The PDK used here is IHP SG13G2 with a modified .lib file: the timing, capacitance and power values were changed, while the .lef, .gds and wire RC files are unchanged. All results below are for the modified .lib, and differ from what the original PDK gives.

<file path="config.mk">
export PLATFORM = ihp-sg13g2
export DESIGN_NAME = mips_boot_loader
export DESIGN_NICKNAME = d
export VERILOG_FILES = /design/src/rtl/mips_boot_loader.sv
export SDC_FILE = /design/constraint.sdc
export NUM_CORES = 1
export LEC_CHECK = 0
export BUFFER_PORTS_ARGS = -buffer_cell sg13g2_buf_4
export CAP_MARGIN = 10
export CORE_ASPECT_RATIO = 1.5
export CORE_MARGIN = 20
export CORE_UTILIZATION = 41
export CTS_CLUSTER_SIZE = 7
export DETAILED_ROUTE_END_ITERATION = 12
export HOLD_SLACK_MARGIN = 0.1
export LIB_FILES = /design/modified/sg13g2_stdcell_typ_1p20V_25C.lib
export PLACE_DENSITY = 0.59
export SYNTH_ARGS = -nofsm -noshare
export SYNTH_HDL_FRONTEND = slang
export SYNTH_SLANG_ARGS = --single-unit
export TNS_END_PERCENT = 1
</file>
<file path="constraint.sdc">
create_clock -name clk -period 6.28 [get_ports clk]
set_clock_uncertainty 0.15 [all_clocks]
set_input_delay 0.628 -clock clk [delete_from_list [all_inputs] [get_ports clk]]
set_output_delay 0.628 -clock clk [all_outputs]
set_load 0.01 [all_outputs]
</file>
<file path="src/rtl/mips_boot_loader.sv">
// Boot loader: assembles a little-endian byte stream into 32-bit words, writes them
// into instruction memory, then holds the MIPS core in reset briefly before releasing it.
module mips_boot_loader #(
  parameter int WORDS       = 256,
  parameter int HOLD_CYCLES = 4
) (
  input  logic        clk,
  input  logic        reset,
  input  logic        start,
  input  logic [8:0]  len,
  input  logic        s_valid,
  input  logic [7:0]  s_data,
  output logic        s_ready,
  output logic        imem_we,
  output logic [7:0]  imem_addr,
  output logic [31:0] imem_wdata,
  output logic        cpu_reset,
  output logic        busy,
  output logic        done,
  output logic        err
);

  localparam int         HCW     = (HOLD_CYCLES > 1) ? $clog2(HOLD_CYCLES) : 1;
  localparam logic [8:0] WORDS_L = 9'(WORDS);

  typedef enum logic [2:0] {IDLE, LOAD, WRITE, HOLD, RUN} state_t;

  state_t           state;
  logic [8:0]       len_q;
  logic [8:0]       word_cnt;
  logic [1:0]       byte_cnt;
  logic [23:0]      word_buf;
  logic [HCW-1:0]   hold_cnt;
  logic             len_ok;

  assign len_ok = (len != 9'd0) && (len <= WORDS_L);

  // Outputs are registered alongside the state, so each branch sets the outputs
  // that belong to the state being entered.
  always_ff @(posedge clk or negedge reset) begin
    if (!reset) begin
      state      <= IDLE;
      len_q      <= '0;
      word_cnt   <= '0;
      byte_cnt   <= '0;
      word_buf   <= '0;
      hold_cnt   <= '0;
      s_ready    <= 1'b0;
      imem_we    <= 1'b0;
      imem_addr  <= '0;
      imem_wdata <= '0;
      cpu_reset  <= 1'b1;
      busy       <= 1'b0;
      done       <= 1'b0;
      err        <= 1'b0;
    end else begin
      err     <= 1'b0;
      imem_we <= 1'b0;
      case (state)
        IDLE, RUN: begin
          if (start) begin
            if (len_ok) begin
              state     <= LOAD;
              len_q     <= len;
              word_cnt  <= '0;
              byte_cnt  <= '0;
              s_ready   <= 1'b1;
              busy      <= 1'b1;
              done      <= 1'b0;
              cpu_reset <= 1'b1;
            end else begin
              err <= 1'b1;
            end
          end
        end
        LOAD: begin
          if (s_valid && s_ready) begin
            byte_cnt <= byte_cnt + 2'd1;
            case (byte_cnt)
              2'd0: word_buf[7:0]   <= s_data;
              2'd1: word_buf[15:8]  <= s_data;
              2'd2: word_buf[23:16] <= s_data;
              default: begin
                // Fourth byte goes straight into the write data; no extra buffer stage.
                state      <= WRITE;
                s_ready    <= 1'b0;
                imem_we    <= 1'b1;
                imem_addr  <= word_cnt[7:0];
                imem_wdata <= {s_data, word_buf};
              end
            endcase
          end
        end
        WRITE: begin
          word_cnt <= word_cnt + 9'd1;
          if (word_cnt + 9'd1 == len_q) begin
            state    <= HOLD;
            hold_cnt <= HCW'(HOLD_CYCLES - 1);
          end else begin
            state   <= LOAD;
            s_ready <= 1'b1;
          end
        end
        HOLD: begin
          if (hold_cnt == '0) begin
            state     <= RUN;
            cpu_reset <= 1'b0;
            busy      <= 1'b0;
            done      <= 1'b1;
          end else begin
            hold_cnt <= hold_cnt - 1'b1;
          end
        end
        default: begin
          state     <= IDLE;
          s_ready   <= 1'b0;
          cpu_reset <= 1'b1;
          busy      <= 1'b0;
          done      <= 1'b0;
        end
      endcase
    end
  end

endmodule

</file>
<file path="ihp-sg13g2_excerpts/config.mk">
# From ihp-sg13g2/config.mk (excerpt)
# The design's config.mk overrides what is set with ?=.
export DONT_USE_CELLS += \
sg13g2_lgcp_1 \
sg13g2_sighold \
sg13g2_slgcp_1 \
sg13g2_dfrbp_2
export IO_PLACER_V ?= Metal2
export IO_PLACER_H ?= Metal3
export CORE_MARGIN ?= 17.5
export PLACE_DENSITY ?= 0.65
export MIN_ROUTING_LAYER    ?= Metal2
export MAX_ROUTING_LAYER    ?= Metal5
</file>
<file path="ihp-sg13g2_excerpts/tech.lef">
# From ihp-sg13g2/lef/sg13g2_tech.lef (excerpt)
LAYER Metal2
  TYPE ROUTING ;
  DIRECTION VERTICAL ;
  PITCH 0.48 ;
  WIDTH 0.20 ;
END Metal2
LAYER Metal3
  TYPE ROUTING ;
  DIRECTION HORIZONTAL ;
  PITCH 0.42 ;
  WIDTH 0.20 ;
END Metal3
LAYER Metal4
  TYPE ROUTING ;
  DIRECTION VERTICAL ;
  PITCH 0.48 ;
  WIDTH 0.20 ;
END Metal4
LAYER Metal5
  TYPE ROUTING ;
  DIRECTION HORIZONTAL ;
  PITCH 0.42 ;
  WIDTH 0.20 ;
END Metal5
# From ihp-sg13g2/lef/sg13g2_stdcell.lef (excerpt)
SITE CoreSite
  CLASS CORE ;
  SIZE 0.48 BY 3.78 ;
END CoreSite
</file>
<file path="ihp-sg13g2_excerpts/setRC.tcl">
# From ihp-sg13g2/setRC.tcl (excerpt)
# kohm/um and pF/um, for estimates until the routed wires are extracted.
set_layer_rc -layer Metal2 -resistance 2.53519E-03 -capacitance 1.69121E-04
set_layer_rc -layer Metal3 -resistance 1.54329E-03 -capacitance 1.82832E-04
set_layer_rc -layer Metal4 -resistance 6.31424E-04 -capacitance 1.66454E-04
set_layer_rc -layer Metal5 -resistance 6.84051E-04 -capacitance 8.57431E-05
set_wire_rc -signal -resistance 2.07259E-03 -capacitance 1.73072E-04
set_wire_rc -clock -resistance 2.48603E-03 -capacitance 1.44812E-04
</file>
<file path="ihp-sg13g2_excerpts/modified/cells.lib">
/* modified .lib (not the original values) */
/* Excerpt of the modified library that the flow read. It holds, for a selection of cell families,
   the type with the most total area after synthesis. Some cells of the worst setup path after
   synthesis are included. Some of that path's arcs have their delay table, with only the index
   points near the path's slews and loads. Of an arc's conditions, only those that set its delay on
   the path are kept. The other tables are samples, cut to their first index points. Everything else
   is left out. */
/* /design/modified/sg13g2_stdcell_typ_1p20V_25C.lib (modified) */
library (sg13g2_stdcell_typ_1p20V_25C) {
  delay_model : table_lookup;
  capacitive_load_unit (1,pf);
  leakage_power_unit : "1pW";
  time_unit : "1ns";
  voltage_unit : "1V";
  input_threshold_pct_fall : 50;
  input_threshold_pct_rise : 50;
  nom_voltage : 1.2;
  output_threshold_pct_fall : 50;
  output_threshold_pct_rise : 50;
  slew_lower_threshold_pct_fall : 20;
  slew_lower_threshold_pct_rise : 20;
  slew_upper_threshold_pct_fall : 80;
  slew_upper_threshold_pct_rise : 80;
  power_lut_template (POWER_7x7ds1) {
    variable_1 : input_transition_time;
    variable_2 : total_output_net_capacitance;
  }
  lu_table_template (TIMING_DELAY_7x7ds1) {
    variable_1 : input_net_transition;
    variable_2 : total_output_net_capacitance;
  }
  power_lut_template (passive_POWER_7x1ds1) {
    variable_1 : input_transition_time;
  }
  cell (sg13g2_a21oi_1) {
    area : 9.072;
    cell_leakage_power : 95.0159;
    pin (Y) {
      direction : "output";
      function : "!((A1*A2)+B1)";
      timing () {
        related_pin : "A2";
        timing_sense : negative_unate;
        timing_type : combinational;
        cell_fall (TIMING_DELAY_7x7ds1) {
          index_1 ("0.0966, 0.174, 0.3294, 0.6408");
          index_2 ("0.001, 0.0234");
          values ( \
            "0.0819535, 0.198409", \
            "0.103345, 0.234953", \
            "0.133098, 0.29522", \
            "0.173559, 0.38965" \
          );
        }
      }
    }
    pin (A1) {
      direction : "input";
      capacitance : 0.0029235;
    }
    pin (A2) {
      direction : "input";
      capacitance : 0.00295801;
    }
    pin (B1) {
      direction : "input";
      capacitance : 0.00279194;
    }
  }
  cell (sg13g2_and2_1) {
    area : 9.072;
    cell_leakage_power : 56.4201;
    pin (X) {
      direction : "output";
      function : "(A*B)";
      timing () {
        related_pin : "A";
        timing_sense : positive_unate;
        timing_type : combinational;
        cell_rise (TIMING_DELAY_7x7ds1) {
          index_1 ("0.0186, 0.0966");
          index_2 ("0.001, 0.0234, 0.039");
          values ( \
            "0.104087, 0.212079, 0.280692", \
            "0.154625, 0.264145, 0.332639" \
          );
        }
      }
    }
    pin (A) {
      direction : "input";
      capacitance : 0.0029748;
    }
    pin (B) {
      direction : "input";
      capacitance : 0.00296726;
    }
  }
  cell (sg13g2_buf_1) {
    area : 7.2576;
    pin (X) {
      direction : "output";
      function : "A";
      timing () {
        related_pin : "A";
        timing_sense : positive_unate;
        timing_type : combinational;
        cell_rise (TIMING_DELAY_7x7ds1) {
          index_1 ("0.0966, 0.174, 0.3294");
          index_2 ("0.039, 0.0648");
          values ( \
            "0.260381, 0.357332", \
            "0.289363, 0.386477", \
            "0.332351, 0.429026" \
          );
        }
      }
    }
    pin (A) {
      direction : "input";
      capacitance : 0.00219549;
    }
  }
  cell (sg13g2_buf_8) {
    area : 23.5872;
    cell_leakage_power : 387.906;
    pin (X) {
      direction : "output";
      function : "A";
    }
    pin (A) {
      direction : "input";
      capacitance : 0.00830881;
    }
  }
  cell (sg13g2_dfrbpq_1) {
    area : 48.9888;
    cell_leakage_power : 301.204;
    pin (Q) {
      direction : "output";
      function : "IQ";
      timing () {
        related_pin : "CLK";
        timing_sense : non_unate;
        timing_type : rising_edge;
        cell_rise (TIMING_DELAY_7x7ds1) {
          index_1 ("0.0186, 0.0966");
          index_2 ("0.001, 0.0234");
          values ( \
            "0.275109, 0.389939", \
            "0.341234, 0.457076" \
          );
        }
      }
    }
    pin (CLK) {
      direction : "input";
      capacitance : 0.00321283;
      internal_power () {
        rise_power (passive_POWER_7x1ds1) {
          index_1 ("0.0186, 0.0966, 0.174");
          values ( \
            "0.0142504, 0.013752, 0.0137861" \
          );
        }
      }
    }
    pin (D) {
      direction : "input";
      capacitance : 0.00164676;
    }
    pin (RESET_B) {
      direction : "input";
      capacitance : 0.00590053;
    }
    ff (IQ,IQN) {
      clear : "RESET_B'";
      clocked_on : "CLK";
      next_state : "D";
    }
  }
  cell (sg13g2_inv_1) {
    area : 5.4432;
    cell_leakage_power : 45.9923;
    pin (Y) {
      direction : "output";
      function : "!(A)";
      timing () {
        related_pin : "A";
        timing_sense : negative_unate;
        timing_type : combinational;
        cell_rise (TIMING_DELAY_7x7ds1) {
          index_1 ("0.0186, 0.0966");
          index_2 ("0.001, 0.0234, 0.039");
          values ( \
            "0.0337261, 0.139231, 0.210145", \
            "0.0653268, 0.208902, 0.282641" \
          );
        }
      }
    }
    pin (A) {
      direction : "input";
      capacitance : 0.00283878;
    }
  }
  cell (sg13g2_mux2_1) {
    area : 18.144;
    cell_leakage_power : 160.12;
    pin (X) {
      direction : "output";
      function : "(!S*A0)+(S*A1)";
      timing () {
        related_pin : "S";
        timing_sense : negative_unate;
        timing_type : combinational;
        when : "(A0 * !A1)";
        cell_fall (TIMING_DELAY_7x7ds1) {
          index_1 ("0.0966, 0.174, 0.3294");
          index_2 ("0.001, 0.0234");
          values ( \
            "0.21671, 0.299876", \
            "0.243515, 0.326533", \
            "0.281965, 0.365101" \
          );
        }
      }
      internal_power () {
        related_pin : "S";
        rise_power (POWER_7x7ds1) {
          index_1 ("0.0186, 0.0966, 0.174");
          index_2 ("0.001, 0.0234, 0.039");
          values ( \
            "0.0111644, 0.0116326, 0.0116664", \
            "0.0110521, 0.0114965, 0.0115683", \
            "0.0110137, 0.011371, 0.0114468" \
          );
        }
      }
    }
    pin (A0) {
      direction : "input";
      capacitance : 0.00244688;
    }
    pin (A1) {
      direction : "input";
      capacitance : 0.00253846;
    }
    pin (S) {
      direction : "input";
      capacitance : 0.00444427;
    }
  }
  cell (sg13g2_nand2_1) {
    area : 7.2576;
    cell_leakage_power : 38.1854;
    pin (Y) {
      direction : "output";
      function : "!(A*B)";
      timing () {
        related_pin : "A";
        timing_sense : negative_unate;
        timing_type : combinational;
        cell_rise (TIMING_DELAY_7x7ds1) {
          index_1 ("0.0186, 0.0966, 0.174");
          index_2 ("0.001, 0.0234");
          values ( \
            "0.0256713, 0.0981521", \
            "0.0493873, 0.14635", \
            "0.0612226, 0.184538" \
          );
        }
      }
    }
    pin (A) {
      direction : "input";
      capacitance : 0.00256848;
    }
    pin (B) {
      direction : "input";
      capacitance : 0.00265053;
    }
  }
  cell (sg13g2_nor2_1) {
    area : 7.2576;
    cell_leakage_power : 43.9495;
    pin (Y) {
      direction : "output";
      function : "!(A+B)";
    }
    pin (A) {
      direction : "input";
      capacitance : 0.00316231;
    }
    pin (B) {
      direction : "input";
      capacitance : 0.00303582;
    }
  }
  cell (sg13g2_nor3_1) {
    area : 9.072;
    pin (Y) {
      direction : "output";
      function : "!(A+B+C)";
      timing () {
        related_pin : "A";
        timing_sense : negative_unate;
        timing_type : combinational;
        cell_rise (TIMING_DELAY_7x7ds1) {
          index_1 ("0.0966, 0.174");
          index_2 ("0.001, 0.0234");
          values ( \
            "0.132019, 0.390849", \
            "0.152054, 0.418841" \
          );
        }
      }
    }
    pin (A) {
      direction : "input";
      capacitance : 0.00313142;
    }
    pin (B) {
      direction : "input";
      capacitance : 0.00314315;
    }
    pin (C) {
      direction : "input";
      capacitance : 0.00301471;
    }
  }
  cell (sg13g2_nor4_1) {
    area : 10.8864;
    pin (Y) {
      direction : "output";
      function : "!(A+B+C+D)";
      timing () {
        related_pin : "A";
        timing_sense : negative_unate;
        timing_type : combinational;
        cell_rise (TIMING_DELAY_7x7ds1) {
          index_1 ("0.0186, 0.0966");
          index_2 ("0.001, 0.0234");
          values ( \
            "0.149472, 0.493557", \
            "0.182098, 0.527188" \
          );
        }
      }
    }
    pin (A) {
      direction : "input";
      capacitance : 0.00310622;
    }
    pin (B) {
      direction : "input";
      capacitance : 0.00312312;
    }
    pin (C) {
      direction : "input";
      capacitance : 0.00309122;
    }
    pin (D) {
      direction : "input";
      capacitance : 0.00294589;
    }
  }
  cell (sg13g2_o21ai_1) {
    area : 9.072;
    cell_leakage_power : 102.578;
    pin (Y) {
      direction : "output";
      function : "!((A1+A2)*B1)";
      timing () {
        related_pin : "A1";
        timing_sense : negative_unate;
        timing_type : combinational;
        cell_rise (TIMING_DELAY_7x7ds1) {
          index_1 ("0.0186, 0.0966, 0.174");
          index_2 ("0.001, 0.0234");
          values ( \
            "0.082215, 0.275061", \
            "0.117278, 0.314919", \
            "0.140077, 0.349031" \
          );
        }
      }
      internal_power () {
        related_pin : "B1";
        rise_power (POWER_7x7ds1) {
          index_1 ("0.0186, 0.0966, 0.174");
          index_2 ("0.001, 0.0234");
          values ( \
            "0.0019678, 0.00256453", \
            "0.00178959, 0.00229028", \
            "0.00196188, 0.0021222" \
          );
        }
      }
    }
    pin (A1) {
      direction : "input";
      capacitance : 0.00286582;
    }
    pin (A2) {
      direction : "input";
      capacitance : 0.00283951;
    }
    pin (B1) {
      direction : "input";
      capacitance : 0.00272819;
    }
  }
  cell (sg13g2_or2_1) {
    area : 9.072;
    cell_leakage_power : 82.7244;
    pin (X) {
      direction : "output";
      function : "(A+B)";
      timing () {
        related_pin : "A";
        timing_sense : positive_unate;
        timing_type : combinational;
        cell_rise (TIMING_DELAY_7x7ds1) {
          index_1 ("0.0186, 0.0966");
          index_2 ("0.001, 0.0234, 0.039");
          values ( \
            "0.0586214, 0.127235, 0.172405", \
            "0.0972716, 0.166429, 0.211655" \
          );
        }
      }
    }
    pin (A) {
      direction : "input";
      capacitance : 0.002765;
    }
    pin (B) {
      direction : "input";
      capacitance : 0.00257277;
    }
  }
  cell (sg13g2_xnor2_1) {
    area : 14.5152;
    cell_leakage_power : 163.604;
    pin (Y) {
      direction : "output";
      function : "!(A^B)";
      timing () {
        related_pin : "A";
        timing_sense : non_unate;
        timing_type : combinational;
        cell_rise (TIMING_DELAY_7x7ds1) {
          index_1 ("0.0186, 0.0966, 0.174");
          index_2 ("0.001, 0.0234, 0.039");
          values ( \
            "0.0794183, 0.272166, 0.403467", \
            "0.119629, 0.319131, 0.450963", \
            "0.144609, 0.359696, 0.492667" \
          );
        }
      }
    }
    pin (A) {
      direction : "input";
      capacitance : 0.00624019;
    }
    pin (B) {
      direction : "input";
      capacitance : 0.00564802;
    }
  }
}
</file>
The following results are with the modified .lib, not the original.
* Word-level counts from Yosys, hierarchy flattened
Cells that the tools add are included.
** Word-level totals
- Bits in writable memories :: 0
- Flip-flop bits (word level) :: 95
- Bits of input ports :: 21
- Memory bits (read-only) :: 0
- Memories kept :: 0
- Logic and storage cells :: 97
- Latch bits :: 0
** Cells by class
- Shift-type cells :: 0
- Bitwise operators :: 3
- $mul :: 0
- Equality and inequality tests :: 15
- Reductions and logical operators :: 23
- Muxes and demuxes :: 36
- Add/sub/neg operators :: 3
- Divide/modulo/power cells :: 0
- Magnitude comparators :: 1
** Operators by type and width (count)
- $reduce_and A3 Y1 :: 7
- $mux W9 :: 2
- $pmux W9 S2 :: 1
- $ne A2 B2 Y1 const B :: 8
- $mux W1 :: 15
- $mux W3 :: 5
- $mux W2 :: 6
- $pmux W3 S4 :: 1
- $add A9 B1 Y9 const B :: 1
- $eq A9 B9 Y1 :: 1
- $le A9 B9 Y1 const B :: 1
- $pmux W1 S3 :: 3
- $reduce_bool A9 Y1 :: 1
- $pmux W2 S2 :: 2
- $reduce_and A4 Y1 :: 2
- $eq A3 B2 Y1 const B :: 2
- $reduce_and A6 Y1 :: 1
- $reduce_bool A2 Y1 :: 3
- $reduce_and A5 Y1 :: 1
- $logic_not A2 Y1 :: 2
- $pmux W1 S4 :: 1
- $reduce_or A2 Y1 :: 2
- $eq A3 B1 Y1 const B :: 1
- $eq A3 B3 Y1 const B :: 1
- other kinds (8) :: 11

* Longest topological paths before layout
- Depth after elaboration :: 5
- Gate-level depth with buffers :: 7
- Mapped depth without buffers :: 6

* Least setup slack after synthesis
OpenSTA, ideal clock, no wires.
- Path kind :: input to register
- From :: in len[2]
- To :: reg len_q[1]
- Setup slack :: 4.093 ns
- Setup time :: 0.220 ns
- Data required time :: 5.910 ns
- Path buffers :: 1
- Stages :: 5
- Arrival :: 1.817 ns
- Cells stage by stage :: nor4_1 a21oi_1 nor3_1 buf_1 mux2_1
** Between the ends
- Word-level cells in the longest chain between the ends :: 3
** RTL lines
- start, declared :: line 10 : input logic [8:0] len,
- $le A9 B9 Y1 or $reduce_bool A9 Y1 (tied branches) :: line 36 : assign len_ok = (len != 9'd0) && (len <= WORDS_L);
- $logic_and A1 B1 Y1 * :: line 36
- $reduce_and A3 Y1 (no source line) *
- end signal, assigned :: line 64 : len_q <= len;
- end, declared :: line 29 : logic [8:0] len_q;
Mark *: on every way between the ends. The rest lies on a longest branch, timed or not.
A chain may end at the register's enable or synchronous reset.

* Final worst setup path
- From :: reg state[1]
- To :: reg imem_wdata[13]
** Between the ends
- Word-level cells in the longest chain between the ends :: 2
** RTL lines
- start, declared :: line 28 : state_t state;
- start signal, assigned :: line 42 : state <= IDLE;
- start signal, assigned :: line 63 : state <= LOAD;
- start signal, assigned :: line 85 : state <= WRITE;
- $eq A3 B1 Y1 :: line 59 : case (state)
- $reduce_and A3 Y1 (no source line)
- end signal, assigned :: line 89 : imem_wdata <= {s_data, word_buf};
- end, declared :: line 16 : output logic [31:0] imem_wdata,
No other way between the ends.

* Cells and area after synthesis, for the excerpt's cell types
** Instances and area
- dfrbpq_1 :: count 95, area of all instances 4653.9 µm²
- mux2_1 :: count 74, area of all instances 1342.7 µm²
- o21ai_1 :: count 22, area of all instances 199.6 µm²
- buf_8 :: count 5, area of all instances 117.9 µm²
- nor2_1 :: count 16, area of all instances 116.1 µm²
- a21oi_1 :: count 12, area of all instances 108.9 µm²
- nand2_1 :: count 15, area of all instances 108.9 µm²
- xnor2_1 :: count 4, area of all instances 58.1 µm²
- and2_1 :: count 6, area of all instances 54.4 µm²
- inv_1 :: count 10, area of all instances 54.4 µm²
- nor4_1 :: count 3, area of all instances 32.7 µm²
- nor3_1 :: count 3, area of all instances 27.2 µm²
- or2_1 :: count 3, area of all instances 27.2 µm²
- buf_1 :: count 3, area of all instances 21.8 µm²
- types not in the excerpt (18) :: count 49, area of all instances 607.6 µm²
- total :: count 320, area of all instances 7531.4 µm²

* Worst setup path after synthesis, arc by arc
OpenSTA, ideal clock, no wires.
** Start of the path
- Path kind :: input to register
- Input arrival :: 0.6280 ns
** Arc by arc
- nor4_1 :: pins A -> Y, edges fall -> rise, input transition 0.0000 ns, fanout 2, load 0.0060 pF, cell delay 0.2187 ns
- a21oi_1 :: pins A2 -> Y, edges rise -> fall, input transition 0.2083 ns, fanout 2, load 0.0064 pF, cell delay 0.1430 ns
- nor3_1 :: pins A -> Y, edges fall -> rise, input transition 0.0993 ns, fanout 4, load 0.0111 pF, cell delay 0.2496 ns
- buf_1 :: pins A -> X, edges rise -> rise, input transition 0.2307 ns, fanout 10, load 0.0416 pF, cell delay 0.3150 ns
- mux2_1 :: pins S -> X, edges rise -> fall, input transition 0.2404 ns, fanout 1, load 0.0017 pF, cell delay 0.2624 ns
** End of the path
- Arrival :: 1.8167 ns
- Data required time :: 5.9097 ns
- Setup slack :: 4.0930 ns

The following results are with the modified .lib, not the original.
==> flow_summary.ini <==
[logic_synthesis]
avgSynthCellArea_um2 = 23.54
synth.cell_area_um2 = 7532
ys.flop_type = dfrbpq_1
yosysUniqueCellTypes = 32
yosysWarnings = 1
ys_ff_latch = 95
synth.net_count = 341
ys_seq_area_share_pct = 61.79
synthCells = 320

[clock_tree]
cts_max_path_buffers = 2
cts_tree = built
h-tree-depth = 4
clock_latency_ps = 410
clockRootBuffer = buf_8
postCtsSetupRepairBufs = 0
cts_sinks = 95
numCtsBuffers = 17
hold_buffers = 0
cts_resized = 0
path_clk_slew_ps = 40

[place]
dpl-instance-area_um2 = 8473
hpwl_mm = 9.443
gp_congestion = 0.5034
port_buffers = 66

[timing]
hold_viol = 0
drv_fanout = 1
finalMaxSlewViolations = 0
layout_min_cycle_time_ps = 3010
tightest_slew_ps = 596.9
fmax_mhz = 332.3
period_share_pct = 47.93
rsz0062_at_grt = false
setup_viol = 0
final.setup.tns_ps = 0
relSlewSlack_pct = 76.19

[floorplanning]
fp.coreArea_um2 = 17940
die_width_um = 150.7
ios = 67
die_h_um = 206.0
start_util_pct = 41.97
rows = 43
taps = 0
die_area_um2 = 31040

[layout]
area_growth_pct = 22.65
utilization_pct = 51.48
antenna_cells = 0
layout-drive-gt1-share_pct = 21.96
design_area_um2 = 9237
nets = 441

[pwr]
swShare_pct = 16.21
power_frac_comb_pct = 18.3
power.switching_uw = 443.2
power.density_nw_per_um2 = 296.0
power.share.clock_pct = 24.9
ir_worst_vdd_mv = 3.786
internal_power_uw = 2290
pwr-share-seq_pct = 56.8
p_leak_uw = 0.4988

[global_route]
metal4_usage_pct = 0
grt_max_degree = 17
gr-total-overflow = 0
top_usage_layer = Metal2
grt_pass1_wl_mm = 19.14
antenna_found_initial = 0
use_metal2_pct = 13.90
first_global_vias = 2838
grt_use_total_pct = 5.616
grtUsagemetal3_pct = 9.034

[setup_path]
cp_max_fo = 8
cp_cell_sequence = inv_1, and2_2, nand2_2, nor3_2, buf_1, buf_1, buf_1, mux2_1
cp_slowest_cell = dfrbpq_1
cp_top_family = buffers and inverters
setup.worst_path.end_class = flop
slowest_delay_ps = 410
crit_type = flop to flop
cpMostUsedCell = buf_1
path_buf_inv = 4
rr_startpoint = state[1]$_DFFE_PN0P_
start_kind = flop
critPathLaunch = state[1]$_DFFE_PN0P_
arrival_ps = 3060
critPathRequiredTime_ps = 6330

[routing]
dr.pass1.iters = 4
ant_nets = 0
via_per_inst = 6.198
drtIter0Drc = 99
wirelength_mm = 12.08
drc = 0
post_drt_wl_per_cell_um = 28.82
vias = 2597

[worst_hold_path]
min_from = len[6]
min_path_type = input pin to flop

[run_status]
violations = fanout limit
outcome = finished, violations left

[job]
cap_violations = 0
-- worst reg2reg max path, stage delays in order, from the launching register on --
cell and delay, ps:
dfrbpq_1 410, inv_1 200, and2_2 280, nand2_2 130, nor3_2 370, buf_1 360, buf_1 310, buf_1 330
mux2_1 270
-- metal layers --
metal / vias to the layer above / wire, um / share of wire (%)
Metal3: 19 / 5465 / 45
Metal1: 1412 / - / -
Metal2: 1166 / 6538 / 54
Metal4: 0 / 73 / 0.60
Metal5: - / 0 / 0
-- cell usage after synthesis, types with 2 or more instances --
cell type  instances  area (um2)
dfrbpq_1          95        4654
mux2_1            74        1343
o21ai_1           22       199.6
nor2_1            16       116.1
nand2_1           15       108.9
a21oi_1           12       108.9
inv_1             10       54.43
nand3_1            7       63.50
a21o_1             6       76.20
and2_1             6       54.43
a22oi_1            5       54.24
buf_8              5       117.9
nor2b_1            4       36.29
xnor2_1            4       58.06
xor2_1             4       58.06
buf_1              3       21.77
buf_2              3       27.22
nand4_1            3       32.66
nor3_1             3       27.22
nor3_2             3       48.99
nor4_1             3       32.66
or2_1              3       27.22
and4_1             2       29.03
nand2_2            2       21.77
nand2b_1           2       18.14
or3_1              2       25.40
-- final cells by class --
cell class / instances / area [um2]
Clock buffer: 18 / 763.9
Multi-Input combinational cell: 203 / 2611
Sequential cell: 95 / 4654
Fill cell: 953 / 8707
Inverter: 10 / 54.43
Timing Repair Buffer: 93 / 1154
-- flip-flops by register name, indices dropped and copies added (netlist names) --
signal      flops
imem_wdata     32
word_buf       24
len_q           9
word_cnt        9
imem_addr       8
state           3
byte_cnt        2
hold_cnt        2
busy            1
cpu_reset       1
done            1
err             1
imem_we         1
s_ready         1
-- path summary, 6_finish.rpt --
path                       cells past startpoint                         end  slack, ps
max in group asynchronous                      6    word_buf[17]$_DFFE_PN0P_       3930
setup reg to reg                               8  imem_wdata[13]$_DFFE_PN0P_       3270
setup / recovery                               8  imem_wdata[13]$_DFFE_PN0P_       3270
hold reg to reg                                1  imem_wdata[20]$_DFFE_PN0P_        370
hold / removal                                 3        len_q[6]$_DFFE_PN0P_        300
min in group asynchronous                      1               err$_DFF_PN0_        390
-- through the flow --
step / hold WS (ps) / instances / setup slack [ps] / power, uW
global placement: 339.4 / 401 / 3289 / 2070
global route: 304.1 / 419 / 3028 / 2838
CTS: 291.7 / 419 / 3229 / 2759
detailed placement: 348.7 / 401 / 3196 / 2080
finish: 301.5 / 419 / 3270 / 2734
floorplan: 309.7 / 320 / 4093 / 1862
-- power groups by stage --
stage                     logic (uW)  registers, uW  clock network (uW)
after CTS                        509           1560                 691
after floorplan                  305           1560                   0
final                            501           1550                 680
after global routing             547           1580                 714
after detailed placement         507           1570                   0
after global placement           500           1570                   0
-- cells in the final DEF, fill, tap and decap left out, types with 3 or more instances in the layout --
cell / count
buf_1: 27
xor2_1: 4
nand2_1: 15
o21ai_1: 22
a22oi_1: 5
nor2_1: 16
nor3_1: 3
nor2b_1: 4
buf_16: 16
dfrbpq_1: 95
nand4_1: 3
and2_1: 6
buf_4: 67
or2_1: 3
a21oi_1: 12
xnor2_1: 4
nor4_1: 3
a21o_1: 6
mux2_1: 74
nand3_1: 7
nor3_2: 3
inv_1: 10
-- cells by family (layout without fill, tap and decap cells) --
family          Yosys count  after routing  share of synthesized area, %
compound gates           46             46                         6.020
xor+xnor                  8              8                         1.542
mux                      75             75                         18.09
buf+inv                  22            121                         3.541
flops                    95             95                         61.79
simple gates             74             74                         9.010
No activity file was read; power rests on OpenSTA's default activity.
